### src/rtl/fifo_pkg.sv
// Shared defaults and parameter legality checks for the synchronous FIFO.
package fifo_pkg;

  localparam int DEFAULT_DEPTH      = 16;
  localparam int DEFAULT_DATA_WIDTH = 8;

  function automatic bit depth_ok(input int depth);
    return (depth >= 4) && ((depth & (depth - 1)) == 0);
  endfunction

  function automatic bit af_thresh_ok(input int depth, input int af);
    return (af >= 1) && (af <= depth);
  endfunction

  function automatic bit ae_thresh_ok(input int depth, input int ae);
    return (ae >= 0) && (ae <= depth - 1);
  endfunction

endpackage

### src/rtl/fifo_ram.sv
// DEPTH x DATA_WIDTH storage: synchronous write, asynchronous read.
module fifo_ram
  import fifo_pkg::*;
#(
  parameter int DEPTH      = DEFAULT_DEPTH,
  parameter int DATA_WIDTH = DEFAULT_DATA_WIDTH
) (
  input  logic                     clk,
  input  logic                     we,
  input  logic [$clog2(DEPTH)-1:0] waddr,
  input  logic [DATA_WIDTH-1:0]    wdata,
  input  logic [$clog2(DEPTH)-1:0] raddr,
  output logic [DATA_WIDTH-1:0]    rdata
);

  logic [DATA_WIDTH-1:0] mem [DEPTH];

  // NOTE: storage has no reset; stale entries are unreachable once the pointers clear.
  always_ff @(posedge clk) begin
    if (we) mem[waddr] <= wdata;
  end

  assign rdata = mem[raddr];

endmodule

### src/rtl/sync_fifo_param.sv
// Parameterised single-clock FIFO with level-decoded flags and error pulses.
// Define SYNC_FIFO_FWFT_EN for first-word-fall-through read behaviour.
module sync_fifo_param
  import fifo_pkg::*;
#(
  parameter int DEPTH      = DEFAULT_DEPTH,
  parameter int DATA_WIDTH = DEFAULT_DATA_WIDTH,
  parameter int AF_THRESH  = DEPTH - 4,
  parameter int AE_THRESH  = 2
) (
  input  logic                       clk,
  input  logic                       rst_n,
  input  logic                       wrEn_i,
  input  logic [DATA_WIDTH-1:0]      wdata_i,
  input  logic                       rdEn_i,
  output logic [DATA_WIDTH-1:0]      rdata_o,
  output logic                       rdValid_o,
  output logic                       full_o,
  output logic                       empty_o,
  output logic                       almost_full_o,
  output logic                       almost_empty_o,
  output logic [$clog2(DEPTH):0]     level_o,
  output logic                       overflw_o,
  output logic                       underflw_o
);

  localparam int PTR_WIDTH = $clog2(DEPTH);
  localparam int LVL_W     = PTR_WIDTH + 1;
  localparam logic [LVL_W-1:0] FULL_LVL = LVL_W'(DEPTH);
  localparam logic [LVL_W-1:0] AF_LVL   = LVL_W'(AF_THRESH);
  localparam logic [LVL_W-1:0] AE_LVL   = LVL_W'(AE_THRESH);

  if (!depth_ok(DEPTH)) begin : g_bad_depth
    $error("sync_fifo_param: DEPTH must be a power of two >= 4");
  end
  if (!af_thresh_ok(DEPTH, AF_THRESH)) begin : g_bad_af
    $error("sync_fifo_param: AF_THRESH must be in 1..DEPTH");
  end
  if (!ae_thresh_ok(DEPTH, AE_THRESH)) begin : g_bad_ae
    $error("sync_fifo_param: AE_THRESH must be in 0..DEPTH-1");
  end

  logic [PTR_WIDTH-1:0]  wr_ptr, rd_ptr;
  logic [LVL_W-1:0]      level;
  logic [DATA_WIDTH-1:0] ram_rdata;
  logic                  wr_acc, rd_acc;

  // A full FIFO still takes a write when a pop frees a slot on the same edge.
  assign rd_acc = rdEn_i & ~empty_o;
  assign wr_acc = wrEn_i & (~full_o | rd_acc);

  assign full_o         = (level == FULL_LVL);
  assign empty_o        = (level == '0);
  assign almost_full_o  = (level >= AF_LVL);
  assign almost_empty_o = (level <= AE_LVL);
  assign level_o        = level;

  fifo_ram #(
    .DEPTH      (DEPTH),
    .DATA_WIDTH (DATA_WIDTH)
  ) u_ram (
    .clk   (clk),
    .we    (wr_acc),
    .waddr (wr_ptr),
    .wdata (wdata_i),
    .raddr (rd_ptr),
    .rdata (ram_rdata)
  );

  // NOTE: sequential state uses non-blocking assignments so every register samples pre-edge values.
  always_ff @(posedge clk or negedge rst_n) begin
    if (!rst_n) begin
      wr_ptr     <= '0;
      rd_ptr     <= '0;
      level      <= '0;
      overflw_o  <= 1'b0;
      underflw_o <= 1'b0;
    end else begin
      if (wr_acc) wr_ptr <= wr_ptr + PTR_WIDTH'(1);
      if (rd_acc) rd_ptr <= rd_ptr + PTR_WIDTH'(1);
      case ({wr_acc, rd_acc})
        2'b10:   level <= level + LVL_W'(1);
        2'b01:   level <= level - LVL_W'(1);
        default: level <= level;
      endcase
      overflw_o  <= wrEn_i & ~wr_acc;
      underflw_o <= rdEn_i & ~rd_acc;
    end
  end

`ifdef SYNC_FIFO_FWFT_EN
  assign rdata_o   = empty_o ? '0 : ram_rdata;
  assign rdValid_o = ~empty_o;
`else
  always_ff @(posedge clk or negedge rst_n) begin
    if (!rst_n) begin
      rdata_o   <= '0;
      rdValid_o <= 1'b0;
    end else begin
      rdValid_o <= rd_acc;
      if (rd_acc) rdata_o <= ram_rdata;
    end
  end
`endif

endmodule

### config.mk
export PLATFORM = ihp-sg13g2
export DESIGN_NAME = sync_fifo_param
export DESIGN_NICKNAME = d
export VERILOG_FILES = /design/src/rtl/fifo_pkg.sv /design/src/rtl/fifo_ram.sv /design/src/rtl/sync_fifo_param.sv
export SDC_FILE = /design/constraint.sdc
export NUM_CORES = 1
export LEC_CHECK = 0
export BUFFER_PORTS_ARGS = -buffer_cell sg13g2_buf_1
export CAP_MARGIN = 20
export CORE_MARGIN = 22
export CORE_UTILIZATION = 50
export CTS_BUF_LIST = sg13g2_buf_8
export DETAILED_ROUTE_END_ITERATION = 6
export GPL_ROUTABILITY_DRIVEN = 1
export MAX_ROUTING_LAYER = Metal4
export PLACE_DENSITY = 0.7
export SETUP_SLACK_MARGIN = 0.5
export SYNTH_ARGS = -nofsm -noshare
export SYNTH_HDL_FRONTEND = slang
export SYNTH_SLANG_ARGS = --single-unit
export TNS_END_PERCENT = 20
### constraint.sdc
create_clock -name clk -period 2.5 [get_ports clk]
set_input_delay 0.25 -clock clk [delete_from_list [all_inputs] [get_ports clk]]
set_output_delay 0.25 -clock clk [all_outputs]
set_load 0.1 [all_outputs]
==> results of run 1 <==
-- kinds of logic after synthesis --
family / after synthesis / share of synthesized area, %
AO/OA/AOI/OAI: 18 / 1.49
XOR/XNOR: 11 / 1.22
buffers and inverters: 61 / 5.25
flip-flops: 152 / 57.0
multiplexers: 185 / 30.6
other: 1 / 0.0556
AND/OR/NAND/NOR: 63 / 4.38
-- per-stage QoR --
step                cells  power (uW)
floorplan             618        7700
global placement      641        8210
detailed placement    641        8290
CTS                   698       10500
global route          698       10900
finish                698       10400
-- synthesized netlist by cell type --
cell type	count	share of area, %
nor4_1	1	0.083
and2_1	5	0.35
a221oi_1	3	0.33
buf_4	5	0.56
nor2b_1	7	0.49
a21o_1	2	0.19
buf_1	28	1.6
xnor2_1	8	0.89
inv_1	5	0.21
tiehi	1	0.056
nand3b_1	1	0.097
nand2_2	1	0.083
a21oi_2	1	0.11
a22oi_1	1	0.083
nor4_2	1	0.17
xor2_1	3	0.33
buf_8	12	2.2
mux4_1	32	9.3
dfrbpq_1	152	57
nand3_1	16	1.1
mux2_1	153	21
buf_2	11	0.76
a21oi_1	8	0.56
nor3_1	3	0.21
nand2_1	7	0.39
nor2_1	12	0.67
o21ai_1	3	0.21
and3_1	1	0.097
nand4_1	6	0.50
nand2b_1	2	0.14
-- state kept, by name, summed over array words and instances, names as in the netlist --
name and cells:
level_o 5, overflw_o 1, rdValid_o 1, rd_ptr 4, rdata_o 8, u_ram.mem 128, underflw_o 1, wr_ptr 4
-- power groups by stage --
stage,logic [uW],registers [uW],clock network (uW)
3_5_place_dp,2890,5400,0
5_1_grt,3090,5470,2310
6_report,2880,5360,2190
2_1_floorplan,2210,5490,0
4_1_cts,2910,5380,2210
3_3_place_gp,2850,5360,0
-- worst max-delay path: cells and delay by family (launching register included) --
kind,cells,cell delay (ns)
buffers and inverters,1,0.35
DFF,1,0.25
and+or+nand+nor,2,0.57
-- cell type report --
type	instances	area (um2)	share of cell area, %
multi-input cells	277	4930	32.6
flip-flops and latches	152	7450	49.2
repair buffers	79	586	3.88
tie cells	128	929	6.14
inverters	5	27.2	0.180
clock buffers	49	1160	7.64
clock inverters	8	43.5	0.288
-- per-layer routing --
| layer | part of all wire [%] | routed length (um) | vias up | GRT usage, % |
|---|---|---|---|---|
| Metal2 | 54 | 11900 | 1962 | 17.4 |
| Metal3 | 46 | 10200 | 38 | 12.1 |
| Metal5 | 0 | 0 | - | - |
| Metal4 | 0.49 | 108 | 0 | 0 |
| Metal1 | - | - | 2212 | - |
-- worst max path at each step --
| stage | from | to | slack [ns] | depth (start not counted) |
|---|---|---|---|---|
| 3_3_place_gp | wrEn_i | u_ram.mem[2][3]$_DFFE_PP_ | 0.77 | 5 |
| 2_1_floorplan | level_o[0]$_DFFE_PN0P_ | underflw_o$_DFF_PN0_ | 0.93 | 4 |
| 5_1_grt | level_o[0]$_DFFE_PN0P_ | u_ram.mem[8][6]$_DFFE_PP_ | 0.66 | 5 |
| 6_report | level_o[0]$_DFFE_PN0P_ | empty_o | 0.78 | 3 |
| 3_5_place_dp | wrEn_i | u_ram.mem[2][1]$_DFFE_PP_ | 0.71 | 5 |
| 4_1_cts | level_o[0]$_DFFE_PN0P_ | empty_o | 0.74 | 3 |
==> results.yml, run 1 <==
global_route:
  track_usage_pct: 10.0
  grt_overflow: 0
  grt_pass1_vias: 4704
  grt_max_degree: 17
  antenna_found_initial: 0
  grt_pass1_wl_mm: 34.3
placement:
  place_hpwl_mm: 16.0
  gp_congestion: 0.590
  placed_area_um2: 13900
  dp_slack_ns: 0.715
  numPortBuffers: 31
timing:
  fin_crit_ns: 1.72
  fin_crit_sh_pct: 68.8
  max_freq_mhz: 581
  whs_ns: 0.185
  finalMaxSlewViolations: 0
  tightest_slew_ns: 0.751
  grt_setup_unrepaired: "no"
  relSlewSlack_pct: 70.0
  setup_tns_ns: 0
  setup_ws_ns: 0.779
  hold_viol: 0
  skew_ns: 0.00575
  setup_violations: 0
  drv_fanout: 1
synthesis:
  ys_warn_count: 1
  synthCells: 491
  yosysSeqAreaShare_pct: 57.0
  ys_ff_latch: 152
  synth.distinct_cells: 30
  syn_area_per_cell_um2: 26.6
  netlist_area_um2: 13100
route:
  vias: 4212
  wl_per_cell_um: 31.9
  totalWireLength_mm: 22.2
  route.detailed.drc: 0
  firstDrtPassIters: 4
  antenna_left: 0
  drt_iter0_markers: 175
  via_per_inst: 6.03
setup_path:
  slowest_stage: "nor4_2"
  cp.arrival_ns: 1.47
  r2r_setup_slack_ns: 0.78
  crit_fanout: 8
  r2r_end: "u_ram.mem[8][4]$_DFFE_PP_"
  max_stage_delay_ns: 0.39
  crit_required_ns: 2.25
  r2r_cells: 5
  startpoint_type: "flip-flop"
  endpoint_kind: "output port"
  cp_cell_sequence: "nor4_2 > and2_1 > buf_1"
  critical_path_class: "flip-flop to output port"
  rr_startpoint: "level_o[0]$_DFFE_PN0P_"
power_and_ir_drop:
  pwr-share-clk_pct: 21.0
  vdd_drop_max_mv: 5.15
  power.density_nw_per_um2: 690
  swShare_pct: 24.0
  seqPwrFrac_pct: 51.4
  intPower_uw: 7930
  p_leak_uw: 0.763
  switching_power_uw: 2500
  comb_power_share_pct: 27.6
finish:
  layout.nets: 704
  fill_cells: 1239
  drive_gt1_share_pct: 8.17
  diodes: 0
  mostFrequentLayoutCell: "mux2_1"
  fin_util_pct: 59.0
  syn_to_final_growth_pct: 15.8
  stdcell_area_um2: 15100
  final_cell_mix: "153 x mux2_1, 152 x dfrbpq_1, 128 x tiehi"
cts:
  ctsHoldBuffers: 0
  cts_root_buffer: "buf_8"
  cts_buffers: 49
  clk_pin_slew_worst_paths_ns: 0.02
  clock_latency_ns: 0.31
  cts_resized: 0
  cts_tree: "done"
  clockBufferDepth: 3
  cts_setup_buffers: 0
  cts_sinks: 152
  cts_max_level: 5
outcome:
  outcome: "finished, violations left"
  violations: "fanout limit"
hold_path:
  hp-start: "rdEn_i"
  hp-class: "input port to flip-flop"
  hold_path_end: "underflw_o$_DFF_PN0_"
  hold_depth: 2
floorplan:
  die_y_um: 206
  row_count: 42
  die_x_um: 206
  start_util_pct: 51.0
  num_tap_cells: 0
  coreArea_um2: 25600
  die-area_um2: 42300
  io-pin-count: 32
run:
  maxCapViolCount: 0
Note: power is estimated with default switching activity, not from simulation.
==> inputs of run 2 (changes only) <==
--- a/config.mk
+++ b/config.mk
@@ -13,7 +13,7 @@
 export DETAILED_ROUTE_END_ITERATION = 6
 export GPL_ROUTABILITY_DRIVEN = 1
 export MAX_ROUTING_LAYER = Metal4
-export PLACE_DENSITY = 0.7
+export PLACE_DENSITY = 0.73
 export SETUP_SLACK_MARGIN = 0.5
 export SYNTH_ARGS = -nofsm -noshare
 export SYNTH_HDL_FRONTEND = slang
==> constraint.sdc (replaced) <==
create_clock -name clk -period 1.5 [get_ports clk]
set_input_delay 0.15 -clock clk [delete_from_list [all_inputs] [get_ports clk]]
set_output_delay 0.15 -clock clk [all_outputs]
set_load 0.1 [all_outputs]
==> run 2 against run 1 <==
  * Highest routed layer unchanged
  * Register-to-register slack got worse by 0.54 ns
  * Worst hold slack got worse by 0.12 ns
  * Setup slack got worse by 0.54 ns
  * Flip-flop and latch count unchanged
  * Combinational power increased by 76%
  * Cell count increased by 6.7%
  * Non-clock buffer count increased by 47
  * The run still ends with fanout limit unresolved
  * Clock power increased by 67%
  * Sequential power increased by 67%
==> results.yml, run 2 (synthesis results as in run 1) <==
timing:
  whs_ns: 0.0651
  setup_violations: 0
  drv_fanout: 1
  relSlewSlack_pct: 82.7
  tightest_slew_ns: 0.435
  skew_ns: 0.00745
  max_freq_mhz: 791
  finalMaxSlewViolations: 0
  fin_crit_sh_pct: 84.3
  setup_tns_ns: 0
  fin_crit_ns: 1.26
  hold_viol: 0
  grt_setup_unrepaired: "yes"
floorplan:
  start_util_pct: 51.0
  coreArea_um2: 25600
  row_count: 42
  die_x_um: 206
  die_y_um: 206
  num_tap_cells: 0
  io-pin-count: 32
  die-area_um2: 42300
power_and_ir_drop:
  power.density_nw_per_um2: 1110
  total_power_uw: 17700
  p_leak_uw: 0.728
  vdd_drop_max_mv: 20.1
cts:
  clk_pin_slew_worst_paths_ns: 0.03
  clock_latency_ns: 0.31
  cts_sinks: 152
  cts_tree: "done"
  cts_buffers: 49
  cts_max_level: 5
  cts_root_buffer: "buf_8"
  clockBufferDepth: 3
finish:
  drive_gt1_share_pct: 14.4
  mostFrequentLayoutCell: "mux2_1"
  seq_area_um2: 7460
  stdcell_area_um2: 15900
  largest_reg_flops: 128
  layout.nets: 751
  fin_util_pct: 62.1
  final_cell_mix: "153 x mux2_1, 146 x dfrbpq_1, 128 x tiehi"
  fill_cells: 1203
  syn_to_final_growth_pct: 21.7
  largest-register: "u_ram.mem"
  diodes: 0
  multi_input_comb_area_um2: 4940
route:
  totalWireLength_mm: 23.6
  via_per_inst: 5.99
  wl_per_cell_um: 31.7
  vias: 4459
  route.detailed.drc: 0
  drt_iter0_markers: 217
  antenna_left: 0
  firstDrtPassIters: 5
setup_path:
  max_stage_delay_ns: 0.19
  critical_path_class: "flip-flop to flip-flop"
  cp_cell_sequence: "nor4_2 > buf_1 > nand2_2 > buf_1 > buf_2 > nand4_1 > buf_2 > buf_8 > mux2_1"
  critPathTopFamily: "buffers and inverters"
  slowest_stage: "dfrbpq_2"
  startpoint_type: "flip-flop"
  endpoint_kind: "flip-flop"
  crit_fanout: 4
  crit_required_ns: 1.68
  cp.arrival_ns: 1.45
  r2r_cells: 9
  path_depth: 9
  critPathBufInv: 5
hold_path:
  hold_depth: 2
  hp-class: "input port to flip-flop"
placement:
  numPortBuffers: 31
  gp_congestion: 0.592
  place_hpwl_mm: 16.1
  placed_area_um2: 14200
outcome:
  violations: "fanout limit"
  outcome: "finished, violations left"
global_route:
  track_usage_pct: 10.5
  grt_pass1_wl_mm: 35.6
  grt_max_degree: 17
  antenna_found_initial: 0
  grt_pass1_vias: 4859
  grt_overflow: 0
run:
  maxCapViolCount: 0
## run 2: cell count changes in the layout (fill, tap and decap cells not counted), moves of 6 or more
cell      previous run  this run
buf_1               75        82
buf_2                3        15
buf_8               49        66
buf_4                1        11
dfrbpq_1           152       146
dfrbpq_2             0         6
## run 2: what timing repair did
action / CTS / global route
hold endpoints to repair: 0 / 0
hold buffers: 0 / 0
endpoints found under the setup margin: 161 / 169
resized for setup: 26 / 12
pin swaps: 8 / 2
setup buffers: 22 / 2
## run 2: layout make-up
| type | count | share of cell area (%) |
|---|---|---|
| flip-flops and latches | 152 | 46.9 |
| multi-input cells | 277 | 31.1 |
| repair buffers | 126 | 8.41 |
| clock buffers | 49 | 7.27 |
| tie cells | 128 | 5.84 |
| clock inverters | 8 | 0.274 |
| inverters | 5 | 0.183 |
## run 2: routing by layer
metal   up-vias  track usage, %  wire (um)
Metal4        0           0.105        375
Metal3       61            12.0      10200
Metal2     2098            19.0      13100
Metal1     2300               -          -
Metal5        -               -          0
## run 2: worst paths after layout
check / start / to / slack, ns
worst min-delay path: wdata_i[0] / u_ram.mem[5][0]$_DFFE_PP_ / 0.07
worst min register to register: rdata_o[6]$_DFFE_PN0P_ / rdata_o[6]$_DFFE_PN0P_ / 0.31
worst max-delay path: level_o[1]$_DFFE_PN0P_ / u_ram.mem[3][0]$_DFFE_PP_ / 0.24
min in group asynchronous: rst_n / level_o[1]$_DFFE_PN0P_ / 0.20
worst max register to register: level_o[1]$_DFFE_PN0P_ / u_ram.mem[3][0]$_DFFE_PP_ / 0.24
max in group asynchronous: rst_n / rdata_o[0]$_DFFE_PN0P_ / 0.95
## run 2: report_power, final
| group | switching (uW) | internal (uW) | total, uW |
|---|---|---|---|
| sequential | 778 | 8150 | 8930 |
| combinational | 2210 | 2860 | 5070 |
| clock | 1260 | 2400 | 3660 |
## run 2: worst reg2reg max path: stages, from the launching register on
cell and delay [ns]:
dfrbpq_2 0.19, nor4_2 0.19, buf_1 0.12, nand2_2 0.08, buf_1 0.08, buf_2 0.07, nand4_1 0.05, buf_2 0.11
buf_8 0.09, mux2_1 0.16
## run 2: through the flow
step,cells,setup WS (ns)
6_report,745,0.235
5_1_grt,745,0.147
2_1_floorplan,618,0.129
4_1_cts,743,0.255
3_3_place_gp,664,0.00509
3_5_place_dp,664,-0.0419
==> inputs of run 3 (changes only) <==
--- a/config.mk
+++ b/config.mk
@@ -5,6 +5,7 @@
 export SDC_FILE = /design/constraint.sdc
 export NUM_CORES = 1
 export LEC_CHECK = 0
+export ABC_AREA = 1
 export BUFFER_PORTS_ARGS = -buffer_cell sg13g2_buf_1
 export CAP_MARGIN = 20
 export CORE_MARGIN = 22
==> constraint.sdc (replaced) <==
create_clock -name clk -period 1.1 [get_ports clk]
set_input_delay 0.11 -clock clk [delete_from_list [all_inputs] [get_ports clk]]
set_output_delay 0.11 -clock clk [all_outputs]
set_load 0.1 [all_outputs]
==> run 3 against run 2 <==
  * The flow finishes with violations (fanout limit, setup timing)
  * Clock power is 37% higher
  * First-iteration DRC count is 15% higher
  * Register-to-register slack got worse by 0.34 ns
  * Cell count is 54% higher
  * Combinational power grew 74%
  * Setup slack worse by 0.34 ns
  * Flip-flop and latch count unchanged
  * Clock skew barely moved
==> results.yml, run 3 <==
synthesis:
  ys_warn_count: 1
  syn_area_per_cell_um2: 16.1
  ys_ff_latch: 152
  yosys.area_share.simple_pct: 25.1
  ys.flop_type: "dfrbpq_1"
  synthMuxAreaShare_pct: 0
  synth_compound_area_share_pct: 12.0
  synth.top_cell.area_share_pct: 56.7
  synth_comb_area_leader: "simple AND/OR/NAND/NOR gates"
  netlist_top_cells_count: "211 x nand2_1, 152 x dfrbpq_1, 135 x o21ai_1"
  synth_area_leader_cell: "dfrbpq_1"
  synthCells: 815
  synthXorXnorAreaFrac_pct: 0.773
  synth_most_common_cell: "nand2_1"
  yosysSeqAreaShare_pct: 56.7
  synth.distinct_cells: 24
  netlist_area_um2: 13100
  synth_area_leaders: "dfrbpq_1 57%, nand2_1 12%, o21ai_1 9.3%, nand3_1 5.2%, nand2b_1 3.8%"
floorplan:
  io-pin-count: 32
  coreArea_um2: 25700
  num_tap_cells: 0
  die-area_um2: 42500
  die_y_um: 206
  start_util_pct: 51.2
  row_count: 42
  die_x_um: 206
setup_path:
  crit_fanout: 6
  max_stage_delay_ns: 0.19
  critical_path_class: "flip-flop to flip-flop"
  critPathTopFamily: "simple AND/OR/NAND/NOR gates"
  slowest_stage: "dfrbpq_2"
  cp_cell_sequence: "nor2_2 > buf_1 > nand3_1 > buf_2 > buf_2 > nand2_2 > nor2_1 > nand3_1 > nand2_1 > nand2_1 > nand2_1 > nand2_1"
  endpoint_kind: "flip-flop"
  startpoint_type: "flip-flop"
  crit_required_ns: 1.27
  critPathBufInv: 3
  cpMostUsedCell: "nand2_1"
  cp.arrival_ns: 1.38
finish:
  diodes: 0
  fin_util_pct: 70.1
  largest_reg_flops: 128
  mostFrequentLayoutCell: "nand2_1"
  syn_to_final_growth_pct: 37.0
  layout.nets: 1153
  drive_gt1_share_pct: 23.7
  largest-register: "u_ram.mem"
  fin_cells: 1148
  final_cell_mix: "164 x nand2_1, 136 x dfrbpq_1, 135 x o21ai_1"
placement:
  numPortBuffers: 31
  dp.cells: 1060
  place_hpwl_mm: 19.8
  gp_congestion: 0.611
timing:
  hold_viol: 0
  skew_ns: 0.00733
  finalMaxSlewViolations: 0
  fin_crit_sh_pct: 109
  grt_setup_unrepaired: "yes"
  setup_tns_ns: -6.06
  relSlewSlack_pct: 88.0
  setup_ws_ns: -0.103
  setup_violations: 142
  drv_fanout: 1
  max_freq_mhz: 831
  tightest_slew_ns: 0.300
  fin_crit_ns: 1.20
outcome:
  violations: "fanout limit, setup timing"
  outcome: "finished, violations left"
cts:
  clk_pin_slew_worst_paths_ns: 0.03
  clockBufferDepth: 3
  cts_max_level: 5
  clock_latency_ns: 0.31
  cts_root_buffer: "buf_8"
  cts_tree: "done"
  cts_buffers: 49
  cts_sinks: 152
route:
  via_per_inst: 5.59
  route.detailed.drc: 0
  vias: 6414
  antenna_left: 0
  wl_per_cell_um: 23.6
  drt_iter0_markers: 250
  totalWireLength_mm: 27.1
  firstDrtPassIters: 4
global_route:
  track_usage_pct: 11.9
  grt_pass1_wl_mm: 42.1
  grt_pass1_vias: 6562
  grt_max_degree: 17
  antenna_found_initial: 0
  grt_overflow: 0
power_and_ir_drop:
  vdd_drop_max_mv: 28.9
  power.density_nw_per_um2: 1430
  p_leak_uw: 0.629
run:
  maxCapViolCount: 0
hold_path:
  hp-class: "input port to flip-flop"
run 3: cell types whose count changed in the layout (fill, tap and decap cells not counted), sizes merged, moves of 32 or more:
cell and delta:
mux4 -32, nand3 +59, nand2b +53, nand2 +223, o21ai +132, mux2 -153, buf +74
run 3: layout make-up:
type	count	area (um2)
Fill cell	1187	7680
Inverter	29	191
Multi-Input combinational cell	581	5210
Clock inverter	9	49.0
Timing Repair Buffer	200	3000
Sequential cell	152	7480
Clock buffer	49	1160
Tie cell	128	929
run 3: final timing paths:
kind                       slack, ns  depth (start not counted)                 startpoint                         to
hold / removal                  0.02                          4                     rdEn_i        overflw_o$_DFF_PN0_
setup reg to reg               -0.10                         12     level_o[2]$_DFFE_PN0P_     level_o[3]$_DFFE_PN0P_
setup / recovery               -0.10                         12     level_o[2]$_DFFE_PN0P_     level_o[3]$_DFFE_PN0P_
hold reg to reg                 0.29                          2  u_ram.mem[4][5]$_DFFE_PP_  u_ram.mem[4][5]$_DFFE_PP_
min in group asynchronous       0.08                          1                      rst_n     rdata_o[7]$_DFFE_PN0P_
max in group asynchronous       0.64                          2                      rst_n     rdata_o[2]$_DFFE_PN0P_
run 3: through the flow:
stage | power, uW | hold WS [ns] | worst slack (ns) | instance area [um2]
final | 25700 | 0.0165 | -0.103 | 18000
after global routing | 26900 | -0.00926 | -0.209 | 18000
after global placement | 18800 | 0.277 | -0.0554 | 15500
after CTS | 25400 | -0.00428 | -0.0657 | 17700
after floorplan | 16300 | 0.207 | -0.445 | 14300
after detailed placement | 18900 | 0.280 | -0.0766 | 15500
run 3: cells by family after synthesis:
| logic type | after synthesis |
|---|---|
| flops | 152 |
| compound gates | 174 |
| simple gates | 400 |
| buf+inv | 81 |
| xor+xnor | 7 |
| other cells | 1 |
run 3: where the power goes:
part	internal, uW	switching, uW
sequential	10800	1040
combinational	4160	4680
clock	3280	1750
total	18200	7470
run 3: repair_timing:
| item | CTS | global route |
|---|---|---|
| endpoints found under the hold margin | 1 | 1 |
| resized for setup | 133 | 37 |
| setup buffers | 23 | 7 |
| setup endpoints to repair | 172 | 172 |
| pin swaps | 32 | 7 |
| cloned | 0 | 0 |
run 3: layer usage:
| metal | vias up | wire length, um | global-route usage (%) |
|---|---|---|---|
| Metal1 | 3346 | - | - |
| Metal2 | 2911 | 14300 | 20.9 |
| Metal3 | 157 | 11900 | 14.1 |
| Metal4 | 0 | 902 | 0.0523 |
| Metal5 | - | 0 | - |
run 3: worst register-to-register path, stage delays in order, from the launching register on:
cell and delay (ns):
dfrbpq_2 0.19, nor2_2 0.04, buf_1 0.07, nand3_1 0.05, buf_2 0.08, buf_2 0.07
nand2_2 0.15, nor2_1 0.10, nand3_1 0.08, nand2_1 0.06, nand2_1 0.05, nand2_1 0.05
nand2_1 0.07
